[config.mk]
export PLATFORM = ihp-sg13g2
export DESIGN_NAME = blackparrot_fpga_host_axil_read_arbiter
export DESIGN_NICKNAME = d
export VERILOG_FILES = /design/src/rtl/blackparrot_fpga_host_pkg.sv /design/src/rtl/blackparrot_fpga_host_axil_read_arbiter_rr.sv /design/src/rtl/blackparrot_fpga_host_axil_read_arbiter.sv
export SDC_FILE = /design/constraint.sdc
export NUM_CORES = 1
export LEC_CHECK = 0
export ABC_AREA = 1
export ABC_CLOCK_PERIOD_IN_PS = 1300
export BUFFER_PORTS_ARGS = -buffer_cell sg13g2_buf_2
export CORE_MARGIN = 24
export CORE_UTILIZATION = 47
export CTS_CLUSTER_SIZE = 7
export DETAILED_ROUTE_END_ITERATION = 8
export GPL_TIMING_DRIVEN = 0
export PLACE_DENSITY = 0.83
export SYNTH_ARGS = -nofsm -noshare
export SYNTH_HDL_FRONTEND = slang
export SYNTH_HIERARCHICAL = 1
export SYNTH_SLANG_ARGS = --single-unit
[constraint.sdc]
create_clock -name s_axil_aclk -period 1.3 [get_ports s_axil_aclk]
set_clock_uncertainty 0.15 [all_clocks]
set_input_delay 0 -clock s_axil_aclk [delete_from_list [all_inputs] [get_ports s_axil_aclk]]
set_output_delay 0 -clock s_axil_aclk [all_outputs]
set_load 0.01 [all_outputs]
[src/rtl/blackparrot_fpga_host_pkg.sv]
// -----------------------------------------------------------------------------
// blackparrot_fpga_host_pkg
//   Shared types and helpers for the BlackParrot FPGA host AXI4-Lite blocks.
//   - arb_state_e   : read-arbiter FSM states
//   - owner_width() : index width for a master count, never less than 1 bit
// -----------------------------------------------------------------------------
package blackparrot_fpga_host_pkg;

    typedef enum logic [1:0] {
        e_arb_idle = 2'd0,
        e_arb_addr = 2'd1,
        e_arb_resp = 2'd2
    } arb_state_e;

    function automatic int unsigned owner_width(input int unsigned num_masters);
        return (num_masters > 1) ? $clog2(num_masters) : 1;
    endfunction

    localparam int unsigned ARB_DEFAULT_MASTERS = 2;
    localparam int unsigned ARB_DEFAULT_OWNER_W = owner_width(ARB_DEFAULT_MASTERS);

endpackage

[src/rtl/blackparrot_fpga_host_axil_read_arbiter_rr.sv]
// -----------------------------------------------------------------------------
// bsg_arb_round_robin
//   Combinational round-robin grant over inputs_p requesters. The search
//   starts at an internal pointer; on yumi_i the pointer moves to the slot
//   after the current winner.
// Ports
//   clk_i, rst_ni  clock, asynchronous active-low reset (pointer -> 0)
//   reqs_i         request vector
//   grants_o       one-hot grant (0 when no request)
//   tag_o          index of the granted requester
//   v_o            a grant is being offered
//   yumi_i         consumer accepted the current grant
// -----------------------------------------------------------------------------
module bsg_arb_round_robin
    import blackparrot_fpga_host_pkg::*;
#(
    parameter  int unsigned inputs_p     = 2,
    localparam int unsigned lg_inputs_lp = owner_width(inputs_p)
) (
    input  logic                    clk_i,
    input  logic                    rst_ni,
    input  logic [inputs_p-1:0]     reqs_i,
    output logic [inputs_p-1:0]     grants_o,
    output logic [lg_inputs_lp-1:0] tag_o,
    output logic                    v_o,
    input  logic                    yumi_i
);

    logic [lg_inputs_lp-1:0] r_ptr;

    always_comb begin
        int unsigned             w_idx;
        logic [lg_inputs_lp-1:0] w_tag;
        logic                    w_found;
        grants_o = '0;
        tag_o    = '0;
        v_o      = 1'b0;
        w_found  = 1'b0;
        w_idx    = 0;
        w_tag    = '0;
        for (int unsigned i = 0; i < inputs_p; i++) begin
            w_idx = (32'(r_ptr) + i) % inputs_p;
            w_tag = lg_inputs_lp'(w_idx);
            if (!w_found && reqs_i[w_tag]) begin
                w_found         = 1'b1;
                v_o             = 1'b1;
                tag_o           = w_tag;
                grants_o[w_tag] = 1'b1;
            end
        end
    end

    always_ff @(posedge clk_i or negedge rst_ni) begin
        if (!rst_ni) begin
            r_ptr <= '0;
        end else if (yumi_i && v_o) begin
            r_ptr <= (32'(tag_o) == inputs_p - 1) ? '0 : tag_o + lg_inputs_lp'(1);
        end
    end

endmodule

[src/rtl/blackparrot_fpga_host_axil_read_arbiter.sv]
// -----------------------------------------------------------------------------
// blackparrot_fpga_host_axil_read_arbiter
//   Shares one AXI4-Lite read port among NUM_MASTERS_P read masters with
//   round-robin grant and a single read outstanding system-wide. The response
//   is routed only to the master that issued the read.
// Ports
//   s_axil_aclk / s_axil_aresetn   clock, asynchronous active-low reset
//   s_axil_ar*  (N-wide, packed)   per-master read address channel
//   s_axil_r*   (N-wide, packed)   per-master read data channel
//   m_axil_ar*                     downstream read address channel
//   m_axil_r*                      downstream read data channel
// -----------------------------------------------------------------------------
module blackparrot_fpga_host_axil_read_arbiter
    import blackparrot_fpga_host_pkg::*;
#(
    parameter int unsigned NUM_MASTERS_P     = 2,
    parameter int unsigned S_AXIL_ADDR_WIDTH = 64,
    parameter int unsigned S_AXIL_DATA_WIDTH = 32
) (
    input  logic                                       s_axil_aclk,
    input  logic                                       s_axil_aresetn,

    input  logic [NUM_MASTERS_P*S_AXIL_ADDR_WIDTH-1:0] s_axil_araddr,
    input  logic [NUM_MASTERS_P*3-1:0]                 s_axil_arprot,
    input  logic [NUM_MASTERS_P-1:0]                   s_axil_arvalid,
    output logic [NUM_MASTERS_P-1:0]                   s_axil_arready,
    output logic [NUM_MASTERS_P*S_AXIL_DATA_WIDTH-1:0] s_axil_rdata,
    output logic [NUM_MASTERS_P*2-1:0]                 s_axil_rresp,
    output logic [NUM_MASTERS_P-1:0]                   s_axil_rvalid,
    input  logic [NUM_MASTERS_P-1:0]                   s_axil_rready,

    output logic [S_AXIL_ADDR_WIDTH-1:0]               m_axil_araddr,
    output logic [2:0]                                 m_axil_arprot,
    output logic                                       m_axil_arvalid,
    input  logic                                       m_axil_arready,
    input  logic [S_AXIL_DATA_WIDTH-1:0]               m_axil_rdata,
    input  logic [1:0]                                 m_axil_rresp,
    input  logic                                       m_axil_rvalid,
    output logic                                       m_axil_rready
);

    localparam int unsigned N  = NUM_MASTERS_P;
    localparam int unsigned AW = S_AXIL_ADDR_WIDTH;
    localparam int unsigned DW = S_AXIL_DATA_WIDTH;
    localparam int unsigned OW = owner_width(N);

    arb_state_e    r_state;
    arb_state_e    w_state_nxt;
    logic [AW-1:0] r_addr;
    logic [2:0]    r_prot;
    logic [OW-1:0] r_owner;

    logic [N-1:0]  w_grants;
    logic [OW-1:0] w_grant_tag;
    logic          w_grant_v;
    logic          w_accept;
    logic          w_r_hs;

    // The arbiter pointer advances at grant rather than at the R handshake.
    // With one read in flight the pointer is only consulted in IDLE, so both
    // choices yield the same grant sequence.
    bsg_arb_round_robin #(
        .inputs_p (N)
    ) u_rr (
        .clk_i    (s_axil_aclk),
        .rst_ni   (s_axil_aresetn),
        .reqs_i   (s_axil_arvalid),
        .grants_o (w_grants),
        .tag_o    (w_grant_tag),
        .v_o      (w_grant_v),
        .yumi_i   (w_accept)
    );

    // arready is combinational on arvalid; gating with reset keeps every
    // output low while aresetn is held, even if masters keep requesting.
    assign w_accept = (r_state == e_arb_idle) && w_grant_v && s_axil_aresetn;
    assign w_r_hs   = (r_state == e_arb_resp) && m_axil_rvalid && s_axil_rready[r_owner];

    always_ff @(posedge s_axil_aclk or negedge s_axil_aresetn) begin
        if (!s_axil_aresetn) begin
            r_state <= e_arb_idle;
        end else begin
            r_state <= w_state_nxt;
        end
    end

    always_comb begin
        w_state_nxt = r_state;
        case (r_state)
            e_arb_idle: if (w_accept)       w_state_nxt = e_arb_addr;
            e_arb_addr: if (m_axil_arready) w_state_nxt = e_arb_resp;
            e_arb_resp: if (w_r_hs)         w_state_nxt = e_arb_idle;
            default:                        w_state_nxt = e_arb_idle;
        endcase
    end

    always_ff @(posedge s_axil_aclk or negedge s_axil_aresetn) begin
        if (!s_axil_aresetn) begin
            r_addr  <= '0;
            r_prot  <= '0;
            r_owner <= '0;
        end else if (w_accept) begin
            r_addr  <= s_axil_araddr[32'(w_grant_tag)*AW +: AW];
            r_prot  <= s_axil_arprot[32'(w_grant_tag)*3 +: 3];
            r_owner <= w_grant_tag;
        end
    end

    always_comb begin
        s_axil_arready = '0;
        s_axil_rdata   = '0;
        s_axil_rresp   = '0;
        s_axil_rvalid  = '0;
        m_axil_araddr  = '0;
        m_axil_arprot  = '0;
        m_axil_arvalid = 1'b0;
        m_axil_rready  = 1'b0;
        case (r_state)
            e_arb_idle: begin
                if (w_accept) begin
                    s_axil_arready = w_grants;
                end
            end
            e_arb_addr: begin
                m_axil_arvalid = 1'b1;
                m_axil_araddr  = r_addr;
                m_axil_arprot  = r_prot;
            end
            e_arb_resp: begin
                s_axil_rvalid[r_owner]                 = m_axil_rvalid;
                s_axil_rdata[32'(r_owner)*DW +: DW]    = m_axil_rdata;
                s_axil_rresp[32'(r_owner)*2 +: 2]      = m_axil_rresp;
                m_axil_rready                          = s_axil_rready[r_owner];
            end
            default: ;
        endcase
    end

endmodule
==> impl_metrics.csv, run 1 <==
group,metric,value,unit
sta,rsz_0062_raised_after_global_routing,"yes",
floorplanning,floorplan.io_pins,317,
cells_and_area,area_of_the_multi_input_gates,4290,µm²
yosys,synth_seq_area_share,0.396,
clock_network,tritoncts,"built",
clock_network,clock_latency,340,ps
sta,fin_worst_hold_slack,66.5,ps
sta,max_slew_margin,0.889,
sta,max_freq,739,MHz
cells_and_area,register_area,3480,µm²
floorplanning,initial_utilization,0.487,
placed_design,port-buffer-count,316,
route,detail_route.drc_violations,0,
route,dr_total_vias,8000,
cells_and_area,drive_above_1_share,0.419,
cells_and_area,final_nets,1455,
power,power.static_leakage,0.327,µW
yosys,synth.cell_area,8790,µm²
clock_network,clock_tree_root_buffer_cell,"sg13g2_buf_4",
run,timing.max_cap.violations,0,
route,drtAntennaViolNets,0,
setup_path,crit-reg2reg-capture,"r_addr[15]$_DFFE_PN0P_",
setup_path,timing.reg2reg.setup_slack,-50,ps
grt,grt_pass1_wl,58300,µm
sta,postLayoutSetupSlackWorst,-54.1,ps
floorplanning,floorplan.core_area,18000,µm²
yosys,synthesized_nets,903,
power,power.density,743,nW/µm²
grt,grt.overflow.total,0,
setup_path,path_class,"reg -> reg",
grt,grt_use_total,0.160,
cells_and_area,fillerInstances,430,
placed_design,place.gp.congestion,0.630,
floorplanning,die_area,34100,µm²
cells_and_area,area_growth_syn_to_layout,88.5,%
placed_design,detailed_place_hpwl,25000,µm
setup_path,timing.reg2reg.worst_path_depth,10,
route,total_detailed_routing_wirelength,47400,µm
setup_path,cp_data_arrival_time,1420,ps
setup_path,worst_r2r_startpoint,"u_rr/r_ptr$_DFFE_PN0P_",
floorplanning,num_rows,35,
route,avgViaCountPerCell,6.22,
sta,report.final.hold_viol_count,0,
clock_network,worst_setup_hold_path_clk_slew,40,ps
run_status,violations_in_the_final_reports,"fanout limit, setup timing",
clock_network,cts_made_buffers,17,
sta,number_of_max_fanout_violations_in_the_final_report,1,
setup_path,cp_data_required_time,1370,ps
yosys,synth_area_per_cell,12.1,µm²
floorplanning,floorplan.die.height,185,µm
yosys,ffs_latches_synth,71,
setup_path,timing.critical_path.from_type,"flop",
setup_path,critPathCaptureType,"flop",
grt,first_global_vias,7036,
worst_hold_path,hold_path_class,"in -> async",
grt,grt_max_degree,17,
route,drtIter0Drc,944,
cells_and_area,layout.cells.most_common,"sg13g2_buf_2",
cells_and_area,layout_common_cells,"sg13g2_buf_2 (328), sg13g2_nand2_1 (269), sg13g2_dlygate4sd3_1 (140)",
yosys,synthCells,727,
clock_network,clock_tree.buffer_depth,2,
grt,grt_antenna_before_repair,0,
power,max-vdd-ir-drop,13800,µV
placed_design,placed_cells_incl_taps,1099,
floorplanning,tap-cell-count,0,
sta,timing.final.setup_violations,68,
sta,report.final.slew_viol_count,0,
route,detailedRoute.firstPassIterationCount,5,
clock_network,htree_levels,4,
route,avgRoutedWirePerCell,36.8,µm
floorplanning,floorplan.die.width,185,µm
clock_network,cts_sinks,71,
yosys,yosysUniqueCellTypes,20,
cells_and_area,instances_no_fill,1287,
run_status,result_of_the_run,"finished with violations",
sta,layout_min_cycle_time,1350,ps
placed_design,post-place-ws,-990,ps
setup_path,maximum_net_fanout_on_the_critical_path,8,
sta,transition_time_at_the_pin_with_the_least_slew_margin,278,ps
yosys,yosys_warnings,4,
sta,post-route-period-util,1.04,
final cells by class:
cell class | instances | share of cell area
repair buffers | 535 | 0.399
multi-input cells | 500 | 0.259
flip-flops and latches | 71 | 0.210
plain buffers | 45 | 0.0662
inverters | 109 | 0.0382
clock buffers | 17 | 0.0237
clock inverters | 9 | 0.00296
diodes | 1 | 0.000329
worst max-delay path by stage:
stage / cells past startpoint / end / slack (ps) / startpoint
6_report: 10 / r_addr[15]$_DFFE_PN0P_ / -50 / u_rr/r_ptr$_DFFE_PN0P_
5_1_grt: 10 / r_addr[15]$_DFFE_PN0P_ / -130 / u_rr/r_ptr$_DFFE_PN0P_
4_1_cts: 9 / m_axil_rready / -40 / r_state[1]$_DFFE_PN0P_
3_5_place_dp: 15 / r_addr[61]$_DFFE_PN0P_ / -990 / s_axil_aresetn
3_3_place_gp: 9 / r_addr[61]$_DFFE_PN0P_ / -430 / s_axil_aresetn
2_1_floorplan: 8 / r_addr[0]$_DFFE_PN0P_ / 250 / u_rr/r_ptr$_DFFE_PN0P_
power by group:
group	internal [µW]	switching (µW)	total (µW)
Combinational	3150	2730	5880
Sequential	4320	412	4730
Clock	950	739	1690
cells in the mapped netlist (all sizes together):
library cell	n	area share
nand3	1	0.0010
nand2b	1	0.0017
inv	109	0.072
buf	47	0.084
dfrbpq	71	0.40
nand2	286	0.24
and2	1	0.0010
o21ai	68	0.070
a21oi	2	0.0021
nor2	72	0.060
nor2b	69	0.071
stage by stage:
stage | utilization | power, µW | setup TNS (ps) | cell area (µm²)
after CTS | 0.876 | 11100 | -1150 | 15800
after global routing | 0.918 | 12700 | -7890 | 16600
after detailed placement | 0.669 | 8390 | -44650 | 12100
after floorplan | - | 6810 | 0 | 8790
final | 0.918 | 12300 | -1910 | 16600
after global placement | 0.646 | 8120 | -26530 | 11700
layer usage:
| metal | track usage | vias to the layer above | wire length, µm |
|---|---|---|---|
| Metal2 | 0.408 | 3792 | 21400 |
| Metal1 | - | 3304 | - |
| Metal4 | 0.0488 | 17 | 8050 |
| Metal5 | 0 | - | 72 |
| Metal3 | 0.212 | 887 | 17900 |
cells by family after synthesis:
group           synth area share
flops                      0.396
buf+inv                    0.156
compound gates            0.0723
simple gates               0.376
worst max-delay path, cell delays in order (launching register included):
cell and delay (ps):
sg13g2_dfrbpq_2 210, sg13g2_inv_4 30, sg13g2_a21oi_2 130, sg13g2_buf_16 120
sg13g2_buf_16 70, sg13g2_buf_16 70, sg13g2_buf_1 130, sg13g2_nand2_1 90
sg13g2_o21ai_1 70, sg13g2_nand2_1 100, sg13g2_nand2_1 50
state kept, by name, indices dropped and copies added (netlist names):
signal	count
r_state	2
r_addr	64
r_owner	1
u_rr/r_ptr	1
r_prot	3
repair_timing:
item,4_1_cts,5_1_grt
pin swaps,7,16
setup buffers,15,13
hold buffers,140,0
gates resized for setup,141,112
setup endpoints to repair,175,186
endpoints found under the hold margin,72,0
No activity file was read; power rests on OpenSTA's default activity.
==> inputs of run 2 (changes only) <==
Settings changed: PLACE_DENSITY 0.83 to 0.85.
==> run 2 against run 1 <==
Net effect:
- the flow still finishes with violations (fanout limit, setup timing)
- global-route usage is 0.52 points lower
- routed wire length up 4.8%
- first-iteration DRC count rose by 5.3%
- critical path type is now reg -> out
- highest routed layer unchanged
==> impl_metrics.csv, run 2 (synthesis results as in run 1) <==
group,metric,value,unit
cells_and_area,antenna_cells_inserted,0,
clock_network,tritoncts,"built",
setup_path,cp_data_required_time,1150,ps
clock_network,htree_levels,4,
floorplanning,num_rows,35,
grt,grt.overflow.total,0,
cells_and_area,layout.cells.most_common,"sg13g2_buf_2",
cells_and_area,fillerInstances,335,
setup_path,timing.reg2reg.setup_slack,-110,ps
clock_network,cts_sinks,71,
sta,max_slew_margin,0.886,
sta,transition_time_at_the_pin_with_the_least_slew_margin,286,ps
floorplanning,floorplan.die.width,185,µm
setup_path,worst_r2r_startpoint,"u_rr/r_ptr$_DFFE_PN0P_",
route,drtIter0Drc,994,
cells_and_area,top_register,"r_addr",
sta,timing.final.setup_violations,96,
sta,max_freq,704,MHz
sta,report.final.hold_viol_count,0,
grt,first_global_vias,7000,
clock_network,clock_tree_root_buffer_cell,"sg13g2_buf_4",
cells_and_area,area_growth_syn_to_layout,93.7,%
cells_and_area,final_nets,1468,
sta,fin_worst_hold_slack,44.5,ps
route,drtAntennaViolNets,0,
floorplanning,tap-cell-count,0,
cells_and_area,area_of_the_multi_input_gates,4340,µm²
route,detail_route.drc_violations,0,
route,avgRoutedWirePerCell,38.2,µm
clock_network,worst_setup_hold_path_clk_slew,40,ps
power,power.density,759,nW/µm²
sta,rsz_0062_raised_after_global_routing,"yes",
placed_design,port-buffer-count,316,
setup_path,worst_setup_path_endpoint,"m_axil_araddr[60]",
setup_path,timing.critical_path.from_type,"flop",
power,max-vdd-ir-drop,18200,µV
sta,timing.setup.tns,-3840,ps
grt,grt_antenna_before_repair,0,
sta,number_of_max_fanout_violations_in_the_final_report,1,
floorplanning,floorplan.core_area,18000,µm²
placed_design,detailed_place_hpwl,24600,µm
setup_path,timing.reg2reg.worst_path_depth,10,
grt,grt_pass1_wl,57000,µm
run_status,violations_in_the_final_reports,"fanout limit, setup timing",
sta,postLayoutSetupSlackWorst,-121,ps
power,power.static_leakage,0.324,µW
cells_and_area,drive_above_1_share,0.426,
clock_network,cts_made_buffers,17,
sta,post-route-period-util,1.09,
route,avgViaCountPerCell,6.43,
setup_path,crit_start,"r_state[1]$_DFFE_PN0P_",
clock_network,clock_latency,340,ps
grt,grt_use_total,0.155,
setup_path,maximum_net_fanout_on_the_critical_path,8,
setup_path,critPathCaptureType,"primary output",
run_status,result_of_the_run,"finished with violations",
sta,layout_min_cycle_time,1420,ps
cells_and_area,layout_common_cells,"sg13g2_buf_2 (330), sg13g2_nand2_1 (259), sg13g2_dlygate4sd3_1 (148)",
floorplanning,floorplan.die.height,185,µm
setup_path,cp_data_arrival_time,1270,ps
sta,report.final.slew_viol_count,0,
clock_network,clock_tree.buffer_depth,2,
cells_and_area,register_area,3480,µm²
floorplanning,die_area,34100,µm²
route,dr_total_vias,8352,
setup_path,path_class,"reg -> out",
placed_design,place.gp.congestion,0.638,
floorplanning,initial_utilization,0.487,
route,total_detailed_routing_wirelength,49700,µm
cells_and_area,reg.largest.list,"r_addr x64, r_prot x3, r_state x2",
grt,grt_max_degree,17,
setup_path,crit-reg2reg-capture,"r_addr[4]$_DFFE_PN0P_",
worst_hold_path,hold_path_class,"in -> async",
cells_and_area,largest_reg_flops,64,
route,detailedRoute.firstPassIterationCount,5,
run,timing.max_cap.violations,0,
floorplanning,floorplan.io_pins,317,
[run 2: cell count changes in the layout (fill, tap and decap cells not counted), moves of 7 or more]
cell	change
sg13g2_nor2b_2	+16
sg13g2_buf_16	+10
sg13g2_nor2_1	+12
sg13g2_nor2b_1	-16
sg13g2_nand2_2	+10
sg13g2_nand2_1	-10
sg13g2_buf_8	-7
sg13g2_dlygate4sd3_1	+8
sg13g2_nor2_2	-12
[run 2: power breakdown]
part / internal [µW] / switching, µW
clock network: 951 / 770
logic: 3540 / 2910
registers: 4320 / 434
[run 2: layout make-up]
class,count,area share
Timing Repair Buffer,550,0.409
Multi-Input combinational cell,500,0.255
Sequential cell,71,0.205
Buffer,43,0.0680
Inverter,109,0.0372
Clock buffer,17,0.0230
Clock inverter,9,0.00288
[run 2: metrics by stage]
| stage | utilization | total power [µW] | instance area (µm²) | cells | worst slack, ps |
|---|---|---|---|---|---|
| 2_1_floorplan | - | 6810 | 8790 | 727 | 253 |
| 3_3_place_gp | 0.646 | 8110 | 11700 | 1043 | -397 |
| 3_5_place_dp | 0.669 | 8380 | 12100 | 1100 | -1010 |
| 4_1_cts | 0.859 | 10800 | 15500 | 1284 | -34.6 |
| 5_1_grt | 0.943 | 13300 | 17000 | 1299 | -171 |
| 6_report | 0.943 | 12900 | 17000 | 1299 | -121 |
[run 2: critical path, cell delays in order (launching register included)]
cell             delay, ps
sg13g2_dfrbpq_2        200
sg13g2_inv_4            30
sg13g2_nand2_2          60
sg13g2_buf_8            90
sg13g2_buf_16           70
sg13g2_buf_16           80
sg13g2_buf_16           70
sg13g2_buf_16           70
sg13g2_nor2b_1         100
sg13g2_buf_2           130
[run 2: timing repair]
action / 4_1_cts / 5_1_grt
resized for setup: 78 / 198
endpoints found under the setup margin: 166 / 175
endpoints found under the hold margin: 83 / 7
setup buffers: 13 / 22
hold buffers: 147 / 1
pin swaps: 8 / 20
[run 2: how the worst min path moves through the flow]
stage	from	end	slack (ps)	cells past startpoint
after floorplan	m_axil_rdata[0]	s_axil_rdata[0]	-70	2
after global placement	m_axil_arready	r_state[0]$_DFFE_PN0P_	4	2
after detailed placement	m_axil_arready	r_state[0]$_DFFE_PN0P_	20	2
after CTS	s_axil_aresetn	r_addr[41]$_DFFE_PN0P_	10	2
after global routing	s_axil_aresetn	r_addr[50]$_DFFE_PN0P_	30	3
final	s_axil_aresetn	r_addr[50]$_DFFE_PN0P_	40	3
[run 2: layer usage]
layer   part of all wire  GRT usage  routed length (µm)  up-vias
Metal1                 -          -                   -     3332
Metal2              0.43      0.394               21500     4011
Metal3              0.38      0.212               18900      988
Metal4              0.19     0.0384                9270       21
Metal5           0.00095          0                  47        -
